This run uses the ASAP7 PDK with modified .lib files. The gates' delay, capacitance and power values were changed, so the results differ from those of the original ASAP7. The other PDK files (.lef, .gds, wire RC) are unchanged.

--- config.mk ---
export PLATFORM = asap7
export DESIGN_NAME = bcd_serial_add_ctrl
export DESIGN_NICKNAME = d
export VERILOG_FILES = /design/src/rtl/bcd_pkg.sv /design/src/rtl/BCD_Adder_4bit.sv /design/src/rtl/bcd_serial_add_ctrl.sv
export SDC_FILE = /design/constraint.sdc
export NUM_CORES = 1
export LEC_CHECK = 0
export BUFFER_PORTS_ARGS = -buffer_cell BUFx2_ASAP7_75t_R
export CELL_PAD_IN_SITES_DETAIL_PLACEMENT = 0
export CELL_PAD_IN_SITES_GLOBAL_PLACEMENT = 1
export CORE_ASPECT_RATIO = 1.75
export CORE_UTILIZATION = 45
export CORNER = TC
export CTS_CLUSTER_SIZE = 25
export DETAILED_ROUTE_END_ITERATION = 12
export PLACE_DENSITY = 0.9
export REMOVE_ABC_BUFFERS = 1
export SYNTH_ARGS = -nofsm -noshare
export SYNTH_HDL_FRONTEND = slang
export SYNTH_SLANG_ARGS = --single-unit
export TC_NLDM_LIB_FILES = /design/modified/asap7sc7p5t_AO_RVT_TT_nldm_211120.lib /design/modified/asap7sc7p5t_INVBUF_RVT_TT_nldm_220122.lib /design/modified/asap7sc7p5t_OA_RVT_TT_nldm_211120.lib /design/modified/asap7sc7p5t_SIMPLE_RVT_TT_nldm_211120.lib /design/modified/asap7sc7p5t_SEQ_RVT_TT_nldm_220123.lib
--- constraint.sdc ---
# times in ps, capacitances in fF
create_clock -name clk -period 390 [get_ports clk]
set_input_delay 19.5 -clock clk [delete_from_list [all_inputs] [get_ports clk]]
set_output_delay 19.5 -clock clk [all_outputs]
set_load 1 [all_outputs]
--- src/rtl/bcd_pkg.sv ---
// Shared BCD types, FSM states and digit helpers for the serial BCD add/subtract controller.
package bcd_pkg;

  typedef enum logic [1:0] {IDLE, RUN, DONE} state_t;

  typedef logic [3:0] bcd_digit_t;

  localparam bcd_digit_t BCD_NINE = 4'd9;

  function automatic bcd_digit_t nines_comp(bcd_digit_t d);
    return BCD_NINE - d;
  endfunction

  function automatic logic digit_invalid(bcd_digit_t d);
    return (d > BCD_NINE);
  endfunction

endpackage

--- src/rtl/BCD_Adder_4bit.sv ---
// Single-digit BCD adder cell: binary add of two digits plus carry, then +6 correction above 9.
module BCD_Adder_4bit (
  input  logic [3:0] i_a,
  input  logic [3:0] i_b,
  input  logic       i_cin,
  output logic [3:0] o_sum,
  output logic       o_cout
);

  logic [4:0] w_bin;

  assign w_bin  = {1'b0, i_a} + {1'b0, i_b} + {4'b0000, i_cin};
  assign o_cout = (w_bin > 5'd9);
  assign o_sum  = o_cout ? (w_bin[3:0] + 4'd6) : w_bin[3:0];

endmodule

--- src/rtl/bcd_serial_add_ctrl.sv ---
// Digit-serial multi-digit BCD add/subtract: one shared digit cell, LSD first, carry held in a register.
module bcd_serial_add_ctrl
  import bcd_pkg::*;
#(
  parameter int DIGITS = 4
) (
  input  logic                clk,
  input  logic                rst,
  input  logic                start,
  input  logic                op_sub,
  input  logic                cin,
  input  logic [4*DIGITS-1:0] a,
  input  logic [4*DIGITS-1:0] b,
  output logic                ready,
  output logic                busy,
  output logic                done,
  output logic [4*DIGITS-1:0] sum,
  output logic                cout,
  output logic                err
);

  localparam int W     = 4 * DIGITS;
  localparam int CNT_W = $clog2(DIGITS);

  state_t           r_state;
  logic [W-1:0]     r_opA;
  logic [W-1:0]     r_opB;
  logic [W-1:0]     r_res;
  logic             r_carry;
  logic [CNT_W-1:0] r_cnt;

  bcd_digit_t       w_dSum;
  logic             w_dCout;
  logic [W-1:0]     w_bLoad;
  logic             w_err;

  BCD_Adder_4bit u_digit (
    .i_a    (r_opA[3:0]),
    .i_b    (r_opB[3:0]),
    .i_cin  (r_carry),
    .o_sum  (w_dSum),
    .o_cout (w_dCout)
  );

  // Subtraction is a + 9's complement of b + 1; invalid digits are flagged on the raw operands.
  always_comb begin
    w_bLoad = '0;
    w_err   = 1'b0;
    for (int i = 0; i < DIGITS; i++) begin
      w_bLoad[4*i +: 4] = op_sub ? nines_comp(b[4*i +: 4]) : b[4*i +: 4];
      w_err = w_err | digit_invalid(a[4*i +: 4]) | digit_invalid(b[4*i +: 4]);
    end
  end

  always_ff @(posedge clk) begin
    if (rst) begin
      r_state <= IDLE;
      r_opA   <= '0;
      r_opB   <= '0;
      r_res   <= '0;
      r_carry <= 1'b0;
      r_cnt   <= '0;
      ready   <= 1'b1;
      busy    <= 1'b0;
      done    <= 1'b0;
      sum     <= '0;
      cout    <= 1'b0;
      err     <= 1'b0;
    end else begin
      case (r_state)
        IDLE: begin
          done <= 1'b0;
          if (start) begin
            r_opA   <= a;
            r_opB   <= w_bLoad;
            r_carry <= op_sub ? 1'b1 : cin;
            r_cnt   <= '0;
            err     <= w_err;
            ready   <= 1'b0;
            busy    <= 1'b1;
            r_state <= RUN;
          end
        end
        RUN: begin
          // New digits enter at the top so digit 0 lands at [3:0] after the last shift.
          r_res   <= {w_dSum, r_res[W-1:4]};
          r_opA   <= r_opA >> 4;
          r_opB   <= r_opB >> 4;
          r_carry <= w_dCout;
          r_cnt   <= r_cnt + CNT_W'(1);
          if (r_cnt == CNT_W'(DIGITS - 1)) begin
            sum     <= {w_dSum, r_res[W-1:4]};
            cout    <= w_dCout;
            busy    <= 1'b0;
            done    <= 1'b1;
            r_state <= DONE;
          end
        end
        DONE: begin
          done    <= 1'b0;
          ready   <= 1'b1;
          r_state <= IDLE;
        end
        default: begin
          done    <= 1'b0;
          busy    <= 1'b0;
          ready   <= 1'b1;
          r_state <= IDLE;
        end
      endcase
    end
  end

endmodule

--- asap7_excerpts/config.mk ---
# Some lines of asap7/config.mk
# The design's config.mk overrides what is set with ?=.
export DONT_USE_CELLS          = *x1p*_ASAP7* *xp*_ASAP7*
export DONT_USE_CELLS          += SDF* ICG*
export IO_PLACER_H             ?= M4
export IO_PLACER_V             ?= M5
export MIN_ROUTING_LAYER       ?= M2
export MIN_CLK_ROUTING_LAYER   ?= M4
export MAX_ROUTING_LAYER       ?= M7
--- asap7_excerpts/tech.lef ---
# Some lines of asap7/lef/asap7_tech_1x_201209.lef
LAYER M2
  TYPE ROUTING ;
  DIRECTION HORIZONTAL ;
  WIDTH 0.018 ;
  PITCH 0.045 0.036 ;
END M2
LAYER M3
  TYPE ROUTING ;
  DIRECTION VERTICAL ;
  PITCH 0.036 ;
  WIDTH 0.018 ;
END M3
LAYER M4
  TYPE ROUTING ;
  DIRECTION HORIZONTAL ;
  PITCH 0.048 ;
  WIDTH 0.024 ;
END M4
LAYER M5
  TYPE ROUTING ;
  DIRECTION VERTICAL ;
  PITCH 0.048 ;
  WIDTH 0.024 ;
END M5
LAYER M6
  TYPE ROUTING ;
  DIRECTION HORIZONTAL ;
  PITCH 0.064 ;
  WIDTH 0.032 ;
END M6
LAYER M7
  TYPE ROUTING ;
  DIRECTION VERTICAL ;
  PITCH 0.064 ;
  WIDTH 0.032 ;
  TYPE ROUTING ;
  DIRECTION VERTICAL ;
END M7
# Some lines of asap7/lef/asap7sc7p5t_28_R_1x_220121a.lef
SITE asap7sc7p5t
  CLASS CORE ;
  SIZE 0.054 BY 0.270 ;
END asap7sc7p5t
--- asap7_excerpts/setRC.tcl ---
# Some lines of asap7/setRC.tcl
# Resistance in kohm and capacitance in fF, per um of wire. Final timing uses extracted values instead.
set_layer_rc -layer M2 -resistance 4.62311E-02 -capacitance 1.84542E-01
set_layer_rc -layer M3 -resistance 3.63251E-02 -capacitance 1.53955E-01
set_layer_rc -layer M4 -resistance 2.03083E-02 -capacitance 1.89434E-01
set_layer_rc -layer M5 -resistance 1.93005E-02 -capacitance 1.71593E-01
set_layer_rc -layer M6 -resistance 1.18619E-02 -capacitance 1.76146E-01
set_layer_rc -layer M7 -resistance 1.25311E-02 -capacitance 1.47030E-01
set_wire_rc -signal -resistance 3.23151E-02 -capacitance 1.73323E-01
set_wire_rc -clock -resistance 5.13971E-02 -capacitance 1.44549E-01
--- asap7_excerpts/modified/cells.lib ---
/* modified .lib: these are not the original PDK's values */
/* An excerpt, not the whole library; the values are the modified ones that the flow read. Cells:
   for some kinds of gate, the type with the most instances after synthesis of the first run. It
   also covers part of the worst setup path after synthesis of the first run. Delay tables are given
   for some arcs of that path, cut to the rows and columns near its slews and loads. Of an arc's
   conditions, only those that set its delay on the path are kept. The other tables are samples, cut
   to their first index points. All files have the units and conditions of the first. Other cells,
   attributes and tables are omitted. */
/* /design/modified/asap7sc7p5t_AO_RVT_TT_nldm_211120.lib (modified) */
library (asap7sc7p5t_AO_RVT_TT_nldm_211120) {
  delay_model : table_lookup;
  capacitive_load_unit (1,ff);
  leakage_power_unit : "1pW";
  time_unit : "1ps";
  voltage_unit : "1V";
  nom_voltage : 0.7;
  lu_table_template (delay_template_7x7_x1) {
    variable_1 : input_net_transition;
    variable_2 : total_output_net_capacitance;
  }
  cell (AO21x1_ASAP7_75t_R) {
    area : 0.08748;
    leakage_power () {
      value : 76.4398;
    }
    pin (Y) {
      direction : output;
      function : "(A1 * A2) + (B)";
      max_capacitance : 46.08;
    }
    pin (A1) {
      direction : input;
      capacitance : 0.43926;
    }
    pin (A2) {
      direction : input;
      capacitance : 0.450316;
    }
    pin (B) {
      direction : input;
      capacitance : 0.450882;
    }
  }
  cell (AO32x1_ASAP7_75t_R) {
    area : 0.11664;
    pin (Y) {
      direction : output;
      function : "(A1 * A2 * A3) + (B1 * B2)";
      max_capacitance : 46.08;
      timing () {
        related_pin : "A1";
        timing_sense : positive_unate;
        timing_type : combinational;
        when : "(A2 * A3 * B1 * !B2)";
        cell_rise (delay_template_7x7_x1) {
          index_1 ("5, 10, 20");
          index_2 ("0.72, 1.44, 2.88");
          values ( \
            "13.8561, 16.1542, 20.1806", \
            "14.6659, 16.9976, 21.0225", \
            "16.587, 18.9125, 22.9372" \
          );
        }
      }
    }
    pin (A1) {
      direction : input;
      capacitance : 0.396895;
    }
    pin (A2) {
      direction : input;
      capacitance : 0.329329;
    }
    pin (A3) {
      direction : input;
      capacitance : 0.367608;
    }
    pin (B1) {
      direction : input;
      capacitance : 0.35001;
    }
    pin (B2) {
      direction : input;
      capacitance : 0.316895;
    }
  }
}
/* /design/modified/asap7sc7p5t_INVBUF_RVT_TT_nldm_220122.lib (modified) */
library (asap7sc7p5t_INVBUF_RVT_TT_nldm_211120) {
  lu_table_template (delay_template_7x7_x1) {
    variable_1 : input_net_transition;
    variable_2 : total_output_net_capacitance;
  }
  power_lut_template (power_template_7x7_x1) {
    variable_1 : input_transition_time;
    variable_2 : total_output_net_capacitance;
  }
  cell (BUFx2_ASAP7_75t_R) {
    area : 0.0729;
    leakage_power () {
      value : 147.34;
    }
    pin (Y) {
      direction : output;
      function : "A";
      max_capacitance : 92.16;
      timing () {
        related_pin : "A";
        timing_sense : positive_unate;
        timing_type : combinational;
        cell_rise (delay_template_7x7_x1) {
          index_1 ("5, 10");
          index_2 ("1.44, 2.88");
          values ( \
            "13.5399, 16.1908", \
            "14.9612, 17.5564" \
          );
        }
      }
    }
    pin (A) {
      direction : input;
      capacitance : 0.411395;
    }
  }
  cell (INVx1_ASAP7_75t_R) {
    area : 0.04374;
    leakage_power () {
      value : 27.1142;
    }
    pin (Y) {
      direction : output;
      function : "!A";
      max_capacitance : 46.08;
      timing () {
        related_pin : "A";
        timing_sense : negative_unate;
        timing_type : combinational;
        cell_rise (delay_template_7x7_x1) {
          index_1 ("20, 40");
          index_2 ("1.44, 2.88");
          values ( \
            "17.1008, 23.7044", \
            "23.1824, 31.6244" \
          );
        }
      }
      internal_power () {
        related_pin : "A";
        rise_power (power_template_7x7_x1) {
          index_1 ("5, 10");
          index_2 ("0.72, 1.44, 2.88");
          values ( \
            "0.126439, 0.129747, 0.131982", \
            "0.120886, 0.124008, 0.124963" \
          );
        }
      }
    }
    pin (A) {
      direction : input;
      capacitance : 0.508341;
    }
  }
}
/* /design/modified/asap7sc7p5t_OA_RVT_TT_nldm_211120.lib (modified) */
library (asap7sc7p5t_OA_RVT_TT_nldm_211120) {
  lu_table_template (delay_template_7x7_x1) {
    variable_1 : input_net_transition;
    variable_2 : total_output_net_capacitance;
  }
  power_lut_template (power_template_7x7_x1) {
    variable_1 : input_transition_time;
    variable_2 : total_output_net_capacitance;
  }
  cell (OA211x2_ASAP7_75t_R) {
    area : 0.11664;
    leakage_power () {
      value : 163.199;
    }
    pin (Y) {
      direction : output;
      function : "(A1 * B * C) + (A2 * B * C)";
      max_capacitance : 92.16;
      timing () {
        related_pin : "A1";
        timing_sense : positive_unate;
        timing_type : combinational;
        cell_rise (delay_template_7x7_x1) {
          index_1 ("5, 10, 20");
          index_2 ("1.44, 2.88, 5.76");
          values ( \
            "16.411, 19.0227, 23.3833", \
            "17.29, 19.905, 24.2604", \
            "19.2207, 21.8263, 26.1688" \
          );
        }
      }
      internal_power () {
        related_pin : "C";
        when : "(!A1 * A2 * B)";
        rise_power (power_template_7x7_x1) {
          index_1 ("5, 10, 20");
          index_2 ("1.44, 2.88, 5.76");
          values ( \
            "0.253607, 0.261937, 0.27258", \
            "0.250951, 0.259469, 0.270843", \
            "0.249059, 0.256923, 0.267614" \
          );
        }
      }
    }
    pin (A1) {
      direction : input;
      capacitance : 0.473449;
    }
    pin (A2) {
      direction : input;
      capacitance : 0.501401;
    }
    pin (B) {
      direction : input;
      capacitance : 0.381998;
    }
    pin (C) {
      direction : input;
      capacitance : 0.39232;
    }
  }
}
/* /design/modified/asap7sc7p5t_SIMPLE_RVT_TT_nldm_211120.lib (modified) */
library (asap7sc7p5t_SIMPLE_RVT_TT_nldm_211120) {
  lu_table_template (delay_template_7x7_x1) {
    variable_1 : input_net_transition;
    variable_2 : total_output_net_capacitance;
  }
  cell (AND3x1_ASAP7_75t_R) {
    area : 0.08748;
    leakage_power () {
      value : 50.38;
    }
    pin (Y) {
      direction : output;
      function : "(A * B * C)";
      max_capacitance : 46.08;
      timing () {
        related_pin : "A";
        timing_sense : positive_unate;
        timing_type : combinational;
        cell_rise (delay_template_7x7_x1) {
          index_1 ("5, 10");
          index_2 ("0.72, 1.44, 2.88");
          values ( \
            "24.5316, 28.7679, 36.0127", \
            "25.9829, 30.2721, 37.4338" \
          );
        }
      }
    }
    pin (A) {
      direction : input;
      capacitance : 0.560267;
    }
    pin (B) {
      direction : input;
      capacitance : 0.525364;
    }
    pin (C) {
      direction : input;
      capacitance : 0.524675;
    }
  }
  cell (FAx1_ASAP7_75t_R) {
    area : 0.20412;
    leakage_power () {
      value : 184.604;
    }
    pin (CON) {
      direction : output;
      function : "(!A * !B) + (!A * !CI) + (!B * !CI)";
      max_capacitance : 46.08;
      timing () {
        related_pin : "A";
        timing_sense : negative_unate;
        timing_type : combinational;
        when : "(!B * CI)";
        cell_fall (delay_template_7x7_x1) {
          index_1 ("20, 40");
          index_2 ("0.72, 1.44");
          values ( \
            "16.8411, 20.6335", \
            "20.5187, 24.7498" \
          );
        }
      }
    }
    pin (SN) {
      direction : output;
      function : "(A * B * !CI) + (A * !B * CI) + (!A * B * CI) + (!A * !B * !CI)";
      max_capacitance : 46.08;
    }
    pin (A) {
      direction : input;
      capacitance : 1.53465;
    }
    pin (B) {
      direction : input;
      capacitance : 1.67724;
    }
    pin (CI) {
      direction : input;
      capacitance : 1.25535;
    }
  }
  cell (NAND2x1_ASAP7_75t_R) {
    area : 0.08748;
    leakage_power () {
      value : 70.2513;
    }
    pin (Y) {
      direction : output;
      function : "(!A) + (!B)";
      max_capacitance : 46.08;
      timing () {
        related_pin : "B";
        timing_sense : negative_unate;
        timing_type : combinational;
        cell_rise (delay_template_7x7_x1) {
          index_1 ("10, 20, 40");
          index_2 ("0.72, 1.44, 2.88");
          values ( \
            "9.6539, 12.5102, 18.0902", \
            "12.643, 15.9409, 21.5189", \
            "16.8871, 21.3867, 28.3919" \
          );
        }
      }
    }
    pin (A) {
      direction : input;
      capacitance : 0.752539;
    }
    pin (B) {
      direction : input;
      capacitance : 0.752652;
    }
  }
  cell (NOR2x1_ASAP7_75t_R) {
    area : 0.08748;
    leakage_power () {
      value : 71.3946;
    }
    pin (Y) {
      direction : output;
      function : "(!A * !B)";
      max_capacitance : 46.08;
      timing () {
        related_pin : "A";
        timing_sense : negative_unate;
        timing_type : combinational;
        cell_rise (delay_template_7x7_x1) {
          index_1 ("5, 10");
          index_2 ("0.72, 1.44");
          values ( \
            "7.78677, 10.1407", \
            "9.04829, 11.4208" \
          );
        }
      }
    }
    pin (A) {
      direction : input;
      capacitance : 1.04141;
    }
    pin (B) {
      direction : input;
      capacitance : 1.05787;
    }
  }
  cell (OR2x2_ASAP7_75t_R) {
    area : 0.08748;
    leakage_power () {
      value : 108.134;
    }
    pin (Y) {
      direction : output;
      function : "(A) + (B)";
      max_capacitance : 92.16;
      timing () {
        related_pin : "B";
        timing_sense : positive_unate;
        timing_type : combinational;
        cell_fall (delay_template_7x7_x1) {
          index_1 ("20, 40, 80, 160");
          index_2 ("1.44, 2.88, 5.76");
          values ( \
            "28.4146, 31.9759, 37.9031", \
            "34.5967, 38.2116, 44.1689", \
            "43.3212, 47.0974, 53.2429", \
            "55.2274, 59.3191, 65.7545" \
          );
        }
      }
    }
    pin (A) {
      direction : input;
      capacitance : 0.395239;
    }
    pin (B) {
      direction : input;
      capacitance : 0.406196;
    }
  }
  cell (XNOR2x2_ASAP7_75t_R) {
    area : 0.16038;
    leakage_power () {
      value : 125.365;
    }
    pin (Y) {
      direction : output;
      function : "(A * B) + (!A * !B)";
      max_capacitance : 92.16;
      timing () {
        related_pin : "A";
        timing_sense : positive_unate;
        timing_type : combinational;
        when : "B";
        cell_rise (delay_template_7x7_x1) {
          index_1 ("5, 10, 20");
          index_2 ("1.44, 2.88");
          values ( \
            "17.6518, 20.6308", \
            "18.5825, 21.5612", \
            "20.3947, 23.3635" \
          );
        }
      }
    }
    pin (A) {
      direction : input;
      capacitance : 1.00183;
    }
    pin (B) {
      direction : input;
      capacitance : 0.968558;
    }
  }
}
/* /design/modified/asap7sc7p5t_SEQ_RVT_TT_nldm_220123.lib (modified) */
library (asap7sc7p5t_SEQ_RVT_TT_nldm_220123) {
  lu_table_template (delay_template_7x7) {
    variable_1 : input_net_transition;
    variable_2 : total_output_net_capacitance;
  }
  power_lut_template (passive_power_template_7x1) {
    variable_1 : input_transition_time;
  }
  cell (DFFHQNx1_ASAP7_75t_R) {
    area : 0.2916;
    leakage_power () {
      value : 206.763;
    }
    pin (QN) {
      direction : output;
      function : "IQN";
      max_capacitance : 46.08;
      timing () {
        related_pin : "CLK";
        timing_sense : non_unate;
        timing_type : rising_edge;
        cell_fall (delay_template_7x7) {
          index_1 ("5, 10");
          index_2 ("0.72, 1.44");
          values ( \
            "39.495, 44.0473", \
            "41.0077, 45.5589" \
          );
        }
      }
    }
    pin (CLK) {
      direction : input;
      capacitance : 0.526957;
      internal_power () {
        when : "(!D * !QN)";
        fall_power (passive_power_template_7x1) {
          index_1 ("5, 10");
          values ( \
            "0.499238, 0.496252" \
          );
        }
      }
    }
    pin (D) {
      direction : input;
      capacitance : 0.620292;
    }
    ff (IQN,IQNN) {
      clocked_on : "CLK";
      next_state : "!D";
    }
  }
}
(results with the modified .lib)
======== Cells and area after synthesis of the first run, for the excerpt's cell types ========
instances and area
  cell              count  area (um^2)
  DFFHQNx1          70     20.412
  INVx1             63     2.756
  AO21x1            29     2.537
  BUFx2             29     2.114
  OA211x2           28     3.266
  NAND2x1           26     2.274
  AND3x1            20     1.750
  XNOR2x2           11     1.764
  AO32x1            11     1.283
  OR2x2             9      0.787
  FAx1              3      0.612
  NOR2x1            2      0.175
  other types (20)  95     11.416
  total             396    51.147

======== Slew, load and delay along the worst setup path after synthesis of the first run ========
OpenSTA, ideal clock, no wires.
launch
  path type ............................... flip-flop to flip-flop
  launch clock arrival .................... 0.0 ps
arcs
  cell      pins       transitions   slew at the input (ps)  fanout  load capacitance (fF)  cell delay (ps)  arrival at the output (ps)
  DFFHQNx1  CLK -> QN  rise -> fall  0.0                     2       1.23                   41.2             41.2
  INVx1     A -> Y     fall -> rise  20.1                    1       1.53                   17.6             58.8
  FAx1      A -> CON   rise -> fall  20.8                    2       1.31                   20.1             78.9
  MAJx2     C -> Y     fall -> fall  27.7                    1       0.80                   28.8             107.7
  MAJx2     C -> Y     fall -> fall  9.2                     1       1.26                   25.2             133.0
  FAx1      CI -> CON  fall -> rise  10.7                    8       3.62                   39.0             172.0
  FAx1      CON -> SN  rise -> fall  73.6                    5       2.29                   31.8             203.8
  OR2x2     B -> Y     fall -> fall  48.5                    3       1.83                   37.4             241.2
  NAND2x1   B -> Y     fall -> rise  14.2                    2       0.85                   11.4             252.7
  OR2x2     A -> Y     rise -> rise  15.1                    1       0.39                   20.5             273.2
  AO32x1    A1 -> Y    rise -> rise  7.1                     1       0.41                   13.2             286.4
  BUFx2     A -> Y     rise -> rise  7.0                     1       0.62                   12.6             299.0
end of the path
  arrival time ............................ 299.0 ps
  data required time ...................... 379.1 ps
  setup slack ............................. 80.1 ps

(results with the modified .lib)
==> results of run 1 <==
-- flip-flops by register name (all words and copies together) (netlist names) --
signal and flops:
busy 1, done 1, r_opA 16, r_state 2, sum 16, cout 1
ready 1, r_cnt 2, r_carry 1, r_opB 16, err 1, r_res 12
-- cells by family (layout without fill, tap and decap cells) --
logic type	count (synthesis)	in the layout	synth area share
flops	70	70	0.399
xor+xnor	12	12	0.0376
compound gates	121	121	0.276
buf+inv	96	164	0.107
simple gates	92	92	0.163
fa+ha+maj	5	5	0.0171
-- synth_stat cells (3+ instances only) --
cell	instances
OR3x1	8
OAI22x1	14
OA21x2	11
AND4x1	3
AO22x1	3
BUFx6f	3
AOI21x1	5
OR4x1	4
AND2x2	16
OAI21x1	6
INVx1	63
AO221x1	8
AND3x1	20
BUFx2	29
NAND2x1	26
XNOR2x2	11
AO32x1	11
AO21x1	29
FAx1	3
OR2x2	9
OA211x2	28
AOI211x1	3
DFFHQNx1	70
-- worst max-delay path by stage --
stage,start,to,slack (ps)
after floorplan,r_state[0]$_SDFFE_PP0P_,r_res[15]$_SDFFE_PP0P_,33
after global placement,r_opA[0]$_SDFFE_PP0P_,r_res[13]$_SDFFE_PP0P_,32
after detailed placement,r_opA[0]$_SDFFE_PP0P_,r_res[13]$_SDFFE_PP0P_,21
after CTS,r_opA[0]$_SDFFE_PP0P_,r_res[13]$_SDFFE_PP0P_,21
after global routing,r_opA[0]$_SDFFE_PP0P_,r_res[13]$_SDFFE_PP0P_,8
final,r_opA[0]$_SDFFE_PP0P_,r_res[13]$_SDFFE_PP0P_,16
-- power by group through the flow --
stage / sequential [mW] / combinational [mW] / clock (mW)
after floorplan: 0.214 / 0.0791 / 0
after global routing: 0.208 / 0.106 / 0.145
after global placement: 0.214 / 0.0968 / 0
after CTS: 0.208 / 0.100 / 0.139
final: 0.208 / 0.102 / 0.137
after detailed placement: 0.215 / 0.0982 / 0
-- stage by stage --
stage	hold slack, ps	cells	total power [mW]
6_report	2.20	566	0.446
3_5_place_dp	41.2	529	0.313
2_1_floorplan	13.6	364	0.293
4_1_cts	0.0295	557	0.446
3_3_place_gp	40.8	529	0.311
5_1_grt	0.0521	566	0.460
-- critical path, stage by stage (launching register included) --
cell	delay, ps
DFFHQNx1	49
INVx1	16
FAx1	26
INVx1	19
FAx1	119
INVx1	44
OR4x1	31
AND4x1	40
OA211x2	19
-- what timing repair did --
item                       in CTS  in global routing
hold buffers                   12                  9
setup endpoints to repair       0                  0
gates resized for setup         0                  0
hold endpoints to repair       14                  9
-- metal layers --
metal / vias to the layer above / global-route usage / part of all wire
M6: 0 / 0 / 0
M5: 0 / 0.0334 / 0.052
M4: 42 / 0.0273 / 0.071
M3: 147 / 0.160 / 0.54
M2: 1931 / 0.145 / 0.34
M7: - / 0 / 0
M1: 1477 / - / -
-- layout make-up --
class	instances	area, sq um
clock buffers	9	0.919
clock inverters	7	1.15
fillers	605	50.1
inverters	64	2.90
multi-input cells	230	25.3
flip-flops and latches	70	20.4
well taps	102	2.97
repair buffers	84	6.27
-- cells in the final DEF (no fill, tap or decap), types with 9 or more instances in the layout --
cell type / count
OAI22x1: 14
OR2x2: 9
AO32x1: 11
XNOR2x2: 11
DFFHQNx1: 70
BUFx2: 78
INVx1: 63
BUFx4: 9
AO21x1: 29
AND2x2: 16
AND3x1: 20
OA21x2: 11
OA211x2: 28
NAND2x1: 26
==> impl_metrics.py, run 1 <==
metrics = {
    "global_route": {
        "first_global_vias": 3442,
        "grt-ovfl-total": 0,
        "grtUsageTotal": 0.0753,
        "grt_max_degree": 39,
        "grt_pass1_wl_um": 1570,
    },
    "power": {
        "comb_power_share": 0.227,
        "powerDensity_mw_per_mm2": 7450,
        "switching_power_mw": 0.144,
        "power.internal_mw": 0.302,
        "clockPowerShare": 0.308,
        "seqPwrFrac": 0.465,
        "peakVddDrop_uv": 2070,
        "power_leakage_nw": 40.8,
        "switching_share": 0.323,
    },
    "logic_synthesis": {
        "synth_warnings": 1,
        "synth_area_leaders": "DFFHQNx1 40%, OA211x2 6.4%, INVx1 5.4%",
        "avgSynthCellArea_sq_um": 0.129,
        "synthFlopType": "DFFHQNx1",
        "synth_top_area_cell": "DFFHQNx1",
        "yosys_register_bits": 70,
        "synthCells": 396,
        "syn-cell-area_sq_um": 51.1,
        "ys_seq_area_frac": 0.399,
        "yosysTopAreaCellShare": 0.399,
        "async_flop_share": 0,
        "ys_types": 32,
    },
    "drt": {
        "avgRoutedWirePerCell_um": 1.71,
        "wl_m2_um": 325,
        "wl_m4_um": 69,
        "drc_errors": 0,
        "detail-route-antenna-nets": 0,
        "vias": 3597,
        "drt-total-wl_um": 966,
        "firstDrtPassIters": 4,
        "drt_iter0_markers": 85,
        "drt-vias-per-instance": 6.36,
        "dr_wl_m3_um": 520,
    },
    "finish": {
        "final_nets": 499,
        "drive_gt1_frac": 0.392,
        "finish.instance_area_sq_um": 59.9,
        "n_antenna_cell": 0,
        "final_util": 0.544,
        "area_growth_pct": 17.1,
    },
    "worst_setup_path": {
        "rrSetupSlack_ps": 16,
        "r2r-end": "r_res[13]$_SDFFE_PP0P_",
        "r2r_start": "r_opA[0]$_SDFFE_PP0P_",
        "ff2ff_path_depth": 8,
        "arrival_ps": 412,
        "cp.required_ps": 428,
        "crit_path_max_fanout": 9,
        "cp-start-kind": "flop",
        "critical_path_class": "reg2reg",
        "endpoint_kind": "flop",
    },
    "cts": {
        "cts_tree": "done",
        "cts_setup_buffers": 0,
        "htree_levels": 3,
        "cts_root_buf": "BUFx4",
        "clockBufferDepth": 2,
        "clock_latency_ps": 49,
        "cts-buffers-inserted": 9,
        "cts.sinks": 70,
        "clk_pin_slew_ps": 21,
    },
    "timing": {
        "hold_viol": 0,
        "fin_crit_ps": 374,
        "worstMarginPinSlew_ps": 160,
        "setup_tns_ps": 0,
        "setup_viol": 0,
        "rsz0062_at_grt": "no",
        "finalClockSkew_ps": 4.15,
        "fmax_mhz": 2670,
        "slew_viol_final": 0,
        "period_share": 0.959,
        "worst_slack_ps": 16.1,
        "maxSlewHeadroom": 0.501,
    },
    "min_path": {
        "hold_class": "in2reg",
        "min_from": "b[5]",
        "holdPathEnd": "r_opB[5]$_SDFFE_PP0P_",
        "holdPathStages": 3,
    },
    "floorplanning": {
        "initial_core_util": 0.465,
        "die_w_um": 10.1,
        "dieArea_sq_um": 162,
        "io_pins": 58,
        "core_sq_um": 110,
        "die_h_um": 16.1,
        "fp-row-count": 51,
    },
    "placement": {
        "gp_congestion": 0.540,
        "io_buffers": 57,
        "hpwlAfterDp_um": 678,
        "dpl_cell_area_sq_um": 56.3,
        "preCtsSetupSlack_ps": 20.9,
    },
    "outcome": {
        "status": "finished clean",
    },
    "run": {
        "drv_cap": 0,
    },
}
Note: power is estimated with default switching activity, not from simulation.
==> inputs of run 2 (changes only) <==
--- a/config.mk
+++ b/config.mk
@@ -11,6 +11,7 @@
 export CORE_ASPECT_RATIO = 1.75
 export CORE_UTILIZATION = 45
 export CORNER = TC
+export CTS_BUF_LIST = BUFx8_ASAP7_75t_R
 export CTS_CLUSTER_SIZE = 25
 export DETAILED_ROUTE_END_ITERATION = 12
 export PLACE_DENSITY = 0.9
(results with the modified .lib)
==> run 2 against run 1 <==
Critical path type unchanged. Maximum frequency up 0.70%. Via count down 1.4%. Design area down 1.5%. Combinational power down 3%. Sequential share of layout area up 0.50 points. Global-route usage about the same. Sequential power about the same. Utilization down 0.79 points. Worst setup slack better by 2.6 ps. Cell count down 3.7%. First-iteration DRC count up 1.2%. Die area unchanged.
==> impl_metrics.py, run 2 (synthesis results as in run 1) <==
metrics = {
    "min_path": {
        "holdPathEnd": "r_state[0]$_SDFFE_PP0P_",
        "hold_class": "in2reg",
        "min_from": "start",
        "holdPathStages": 2,
    },
    "worst_setup_path": {
        "ff2ff_path_depth": 8,
        "rrSetupSlack_ps": 19,
        "cp.required_ps": 421,
        "cp_top_family": "adder cells",
        "crit_path_max_fanout": 9,
        "critPathMaxStageDelay_ps": 118,
        "cp_cell_sequence": "INVx1, FAx1, INVx1, FAx1, INVx1, OR4x1, AND4x1, OA211x2",
        "cp-start-kind": "flop",
        "r2r_start": "r_opA[0]$_SDFFE_PP0P_",
        "arrival_ps": 402,
        "crit_top_cell": "INVx1",
        "endpoint_kind": "flop",
        "path_buf_inv": 3,
        "critical_path_class": "reg2reg",
        "cp_slowest_cell": "FAx1",
        "r2r-end": "r_res[13]$_SDFFE_PP0P_",
        "path_depth": 8,
    },
    "outcome": {
        "status": "finished clean",
    },
    "drt": {
        "drc_errors": 0,
        "firstDrtPassIters": 3,
        "detail-route-antenna-nets": 0,
        "dr_wl_m3_um": 505,
        "wl_m2_um": 329,
        "drt_iter0_markers": 86,
        "avgRoutedWirePerCell_um": 1.75,
        "drt-vias-per-instance": 6.51,
        "drt-total-wl_um": 952,
        "vias": 3546,
        "wl_m4_um": 69,
    },
    "power": {
        "seqPwrFrac": 0.435,
        "comb_power_share": 0.205,
        "peakVddDrop_uv": 2290,
        "switching_share": 0.305,
        "power_mw": 0.481,
        "power.internal_mw": 0.335,
        "power_leakage_nw": 40.3,
        "clockPowerShare": 0.360,
        "switching_power_mw": 0.147,
        "powerDensity_mw_per_mm2": 8150,
    },
    "finish": {
        "area_growth_pct": 15.4,
        "reg_top3": "r_opA: 16 flops, r_opB: 16 flops, sum: 16 flops",
        "final_nets": 478,
        "n_antenna_cell": 0,
        "layout_common_cells": "70 x DFFHQNx1, 63 x INVx1, 57 x BUFx2",
        "final_common_cell": "DFFHQNx1",
        "drive_gt1_frac": 0.363,
        "instances_no_fill": 545,
    },
    "floorplanning": {
        "initial_core_util": 0.465,
        "core_sq_um": 110,
        "io_pins": 58,
        "die_h_um": 16.1,
        "dieArea_sq_um": 162,
        "fp-row-count": 51,
        "die_w_um": 10.1,
    },
    "cts": {
        "cts_resized": 0,
        "clk_pin_slew_ps": 14,
        "clock_latency_ps": 41,
        "cts_hold_buf": 0,
        "htree_levels": 3,
        "cts_root_buf": "BUFx8",
        "cts.sinks": 70,
        "cts_setup_buffers": 0,
        "cts_tree": "done",
        "clockBufferDepth": 2,
        "cts-buffers-inserted": 9,
    },
    "timing": {
        "finalClockSkew_ps": 2.90,
        "worstMarginPinSlew_ps": 159,
        "setup_tns_ps": 0,
        "maxSlewHeadroom": 0.504,
        "hold_viol": 0,
        "fin_crit_ps": 371,
        "fmax_mhz": 2690,
        "setup_viol": 0,
        "worst_slack_ps": 18.6,
        "rsz0062_at_grt": "no",
        "slew_viol_final": 0,
        "period_share": 0.952,
        "whs_ps": 2.12,
    },
    "global_route": {
        "grt_max_degree": 39,
        "grt-ovfl-total": 0,
        "grt_pass1_wl_um": 1560,
        "first_global_vias": 3366,
        "grtUsageTotal": 0.0751,
    },
    "placement": {
        "preCtsSetupSlack_ps": 20.9,
        "io_buffers": 57,
        "dp_cells": 529,
        "gp_congestion": 0.540,
        "hpwlAfterDp_um": 678,
    },
    "run": {
        "drv_cap": 0,
    },
}
-- run 2: area by class of cell --
class | count | area, sq um
clock buffer | 9 | 1.57
clock inverter | 7 | 1.15
fill | 622 | 51.0
inverter | 64 | 2.90
multi-input combinational | 230 | 25.3
sequential | 70 | 20.4
tap | 102 | 2.97
timing repair buffer | 63 | 4.74
-- run 2: how the worst max path moves through the flow --
stage	startpoint	end	slack, ps
after CTS	r_opA[0]$_SDFFE_PP0P_	r_res[13]$_SDFFE_PP0P_	23
final	r_opA[0]$_SDFFE_PP0P_	r_res[13]$_SDFFE_PP0P_	19
after detailed placement	r_opA[0]$_SDFFE_PP0P_	r_res[13]$_SDFFE_PP0P_	21
after global routing	r_opA[0]$_SDFFE_PP0P_	r_res[13]$_SDFFE_PP0P_	9
after global placement	r_opA[0]$_SDFFE_PP0P_	r_res[13]$_SDFFE_PP0P_	32
after floorplan	r_state[0]$_SDFFE_PP0P_	r_res[15]$_SDFFE_PP0P_	33
-- run 2: layer usage --
layer | vias up | share of wire | global-route usage
M7 | - | 0 | 0
M6 | 0 | 0 | 0
M5 | 0 | 0.050 | 0.0339
M4 | 37 | 0.072 | 0.0283
M3 | 160 | 0.53 | 0.156
M2 | 1914 | 0.35 | 0.148
M1 | 1435 | - | -
-- run 2: power by group through the flow --
stage	logic [mW]	registers (mW)	clock network, mW
3_5_place_dp	0.0982	0.215	0
5_1_grt	0.103	0.210	0.182
2_1_floorplan	0.0791	0.214	0
4_1_cts	0.0984	0.210	0.175
6_report	0.0985	0.209	0.173
3_3_place_gp	0.0968	0.214	0
-- run 2: stage by stage --
step / area (sq um) / util
global placement: 56.3 / 0.512
finish: 59.0 / 0.536
CTS: 59.0 / 0.536
detailed placement: 56.3 / 0.512
global route: 59.0 / 0.536
floorplan: 48.6 / -
==> inputs of run 3 (changes only) <==
--- a/config.mk
+++ b/config.mk
@@ -9,12 +9,12 @@
 export CELL_PAD_IN_SITES_DETAIL_PLACEMENT = 0
 export CELL_PAD_IN_SITES_GLOBAL_PLACEMENT = 1
 export CORE_ASPECT_RATIO = 1.75
-export CORE_UTILIZATION = 45
+export CORE_UTILIZATION = 47
 export CORNER = TC
 export CTS_BUF_LIST = BUFx8_ASAP7_75t_R
 export CTS_CLUSTER_SIZE = 25
 export DETAILED_ROUTE_END_ITERATION = 12
-export PLACE_DENSITY = 0.9
+export PLACE_DENSITY = 0.93
 export REMOVE_ABC_BUFFERS = 1
 export SYNTH_ARGS = -nofsm -noshare
 export SYNTH_HDL_FRONTEND = slang
(results with the modified .lib)
==> run 3 against run 2 <==
Global-route usage grew 0.10 points. Cell count decreased by 0.73%. Register-to-register slack got worse by 4 ps. Sequential share of layout area grew 0.55 points. Largest cell class unchanged. Highest routed layer unchanged.
==> impl_metrics.py, run 3 (synthesis results as in run 1) <==
metrics = {
    "outcome": {
        "status": "finished clean",
    },
    "global_route": {
        "grtUsageTotal": 0.0762,
        "grt_pass1_wl_um": 1530,
        "grt-ovfl-total": 0,
        "first_global_vias": 3443,
        "grt_max_degree": 41,
    },
    "worst_setup_path": {
        "crit_top_cell": "INVx1",
        "critical_path_class": "reg2reg",
        "arrival_ps": 404,
        "critPathMaxStageDelay_ps": 122,
        "cp_slowest_cell": "FAx1",
        "cp_cell_sequence": "INVx1, FAx1, INVx1, FAx1, INVx1, OR4x1, AND4x1, OA211x2",
        "endpoint_kind": "flop",
        "rrSetupSlack_ps": 15,
        "cp.required_ps": 419,
        "cp-start-kind": "flop",
        "crit_path_max_fanout": 9,
    },
    "floorplanning": {
        "io_pins": 58,
        "initial_core_util": 0.484,
        "dieArea_sq_um": 156,
        "fp-row-count": 50,
        "die_w_um": 9.89,
        "die_h_um": 15.8,
        "core_sq_um": 106,
    },
    "timing": {
        "fmax_mhz": 2670,
        "setup_viol": 0,
        "maxSlewHeadroom": 0.486,
        "setup_tns_ps": 0,
        "finalClockSkew_ps": 2.93,
        "hold_viol": 0,
        "slew_viol_final": 0,
        "fin_crit_ps": 375,
        "worst_slack_ps": 14.9,
        "worstMarginPinSlew_ps": 164,
        "rsz0062_at_grt": "no",
        "period_share": 0.962,
    },
    "power": {
        "switching_power_mw": 0.130,
        "peakVddDrop_uv": 2220,
        "power.internal_mw": 0.326,
        "comb_power_share": 0.216,
        "powerDensity_mw_per_mm2": 7850,
        "clockPowerShare": 0.324,
        "switching_share": 0.285,
        "power_leakage_nw": 40.0,
        "seqPwrFrac": 0.460,
    },
    "drt": {
        "drt_iter0_markers": 66,
        "detail-route-antenna-nets": 0,
        "avgRoutedWirePerCell_um": 1.73,
        "drc_errors": 0,
        "drt-total-wl_um": 937,
        "drt-vias-per-instance": 6.53,
        "firstDrtPassIters": 4,
        "vias": 3531,
    },
    "cts": {
        "cts_root_buf": "BUFx8",
        "cts_resized": 0,
        "clk_pin_slew_ps": 13,
        "cts.sinks": 70,
        "htree_levels": 3,
        "clock_latency_ps": 41,
        "cts-buffers-inserted": 9,
        "clockBufferDepth": 2,
        "cts_hold_buf": 0,
        "cts_setup_buffers": 0,
        "cts_tree": "done",
    },
    "finish": {
        "drive_gt1_frac": 0.358,
        "layout_common_cells": "70 x DFFHQNx1, 64 x INVx1, 57 x BUFx2",
        "final_nets": 478,
        "fill_cells": 581,
        "reg_top3": "r_opA: 16 flops, r_opB: 16 flops, sum: 16 flops",
        "final_common_cell": "DFFHQNx1",
        "final_util": 0.550,
        "area_growth_pct": 13.6,
        "n_antenna_cell": 0,
    },
    "run": {
        "drv_cap": 0,
    },
    "placement": {
        "io_buffers": 57,
        "gp_congestion": 0.535,
        "preCtsSetupSlack_ps": 23.9,
        "hpwlAfterDp_um": 672,
    },
    "min_path": {
        "hold_class": "in2reg",
    },
}
==> run 3: cell types whose count changed in the layout (fill, tap and decap cells not counted), sizes merged <==
| cell | change |
|---|---|
| CKINVDC | -2 |
==> run 3: through the flow <==
| stage | instance area, sq um | cells | hold WS (ps) | power, mW |
|---|---|---|---|---|
| global route | 58.1 | 541 | 0.150 | 0.470 |
| finish | 58.1 | 541 | 2.31 | 0.456 |
| detailed placement | 56.2 | 527 | 41.1 | 0.313 |
| floorplan | 48.6 | 364 | 13.6 | 0.293 |
| global placement | 56.2 | 527 | 40.8 | 0.311 |
| CTS | 58.1 | 541 | 1.89 | 0.457 |
==> run 3: path summary, 6_finish.rpt <==
path | from | endpoint | cells past startpoint
worst max register to register | r_opA[0]$_SDFFE_PP0P_ | r_res[13]$_SDFFE_PP0P_ | 8
worst min register to register | r_res[13]$_SDFFE_PP0P_ | sum[9]$_SDFFE_PP0P_ | 1
worst min-delay path | start | r_state[0]$_SDFFE_PP0P_ | 2
worst max-delay path | r_opA[0]$_SDFFE_PP0P_ | r_res[13]$_SDFFE_PP0P_ | 8
==> run 3: per-layer routing <==
layer	global-route usage	up-vias	wire length, um	share of wire
M1	-	1433	-	-
M2	0.136	1906	307	0.33
M3	0.168	158	502	0.54
M4	0.0316	34	79	0.084
M5	0.0349	0	47	0.050
M6	0	0	0	0
M7	0	-	0	0
==> run 3: area by class of cell <==
type | count | area, sq um | area share
Clock buffer | 9 | 1.57 | 0.0271
Clock inverter | 5 | 0.292 | 0.00502
Inverter | 64 | 2.90 | 0.0499
Multi-Input combinational cell | 230 | 25.3 | 0.435
Sequential cell | 70 | 20.4 | 0.351
Tap cell | 100 | 2.92 | 0.0502
Timing Repair Buffer | 63 | 4.74 | 0.0815
==> run 3: power by group through the flow <==
stage	clock network, mW	registers (mW)	logic, mW
after detailed placement	0	0.215	0.0980
after CTS	0.149	0.210	0.0983
after floorplan	0	0.214	0.0791
final	0.148	0.210	0.0986
after global placement	0	0.214	0.0966
after global routing	0.156	0.211	0.103
==> run 3: worst max-delay path: cells and delay by family (launching register included) <==
kind                       cells  cell delay, ps
DFF                            1              47
buffers and inverters          3              83
AOI/OAI and AO/OA              1              18
adders and majority gates      2             148
and+or+nand+nor                2              68
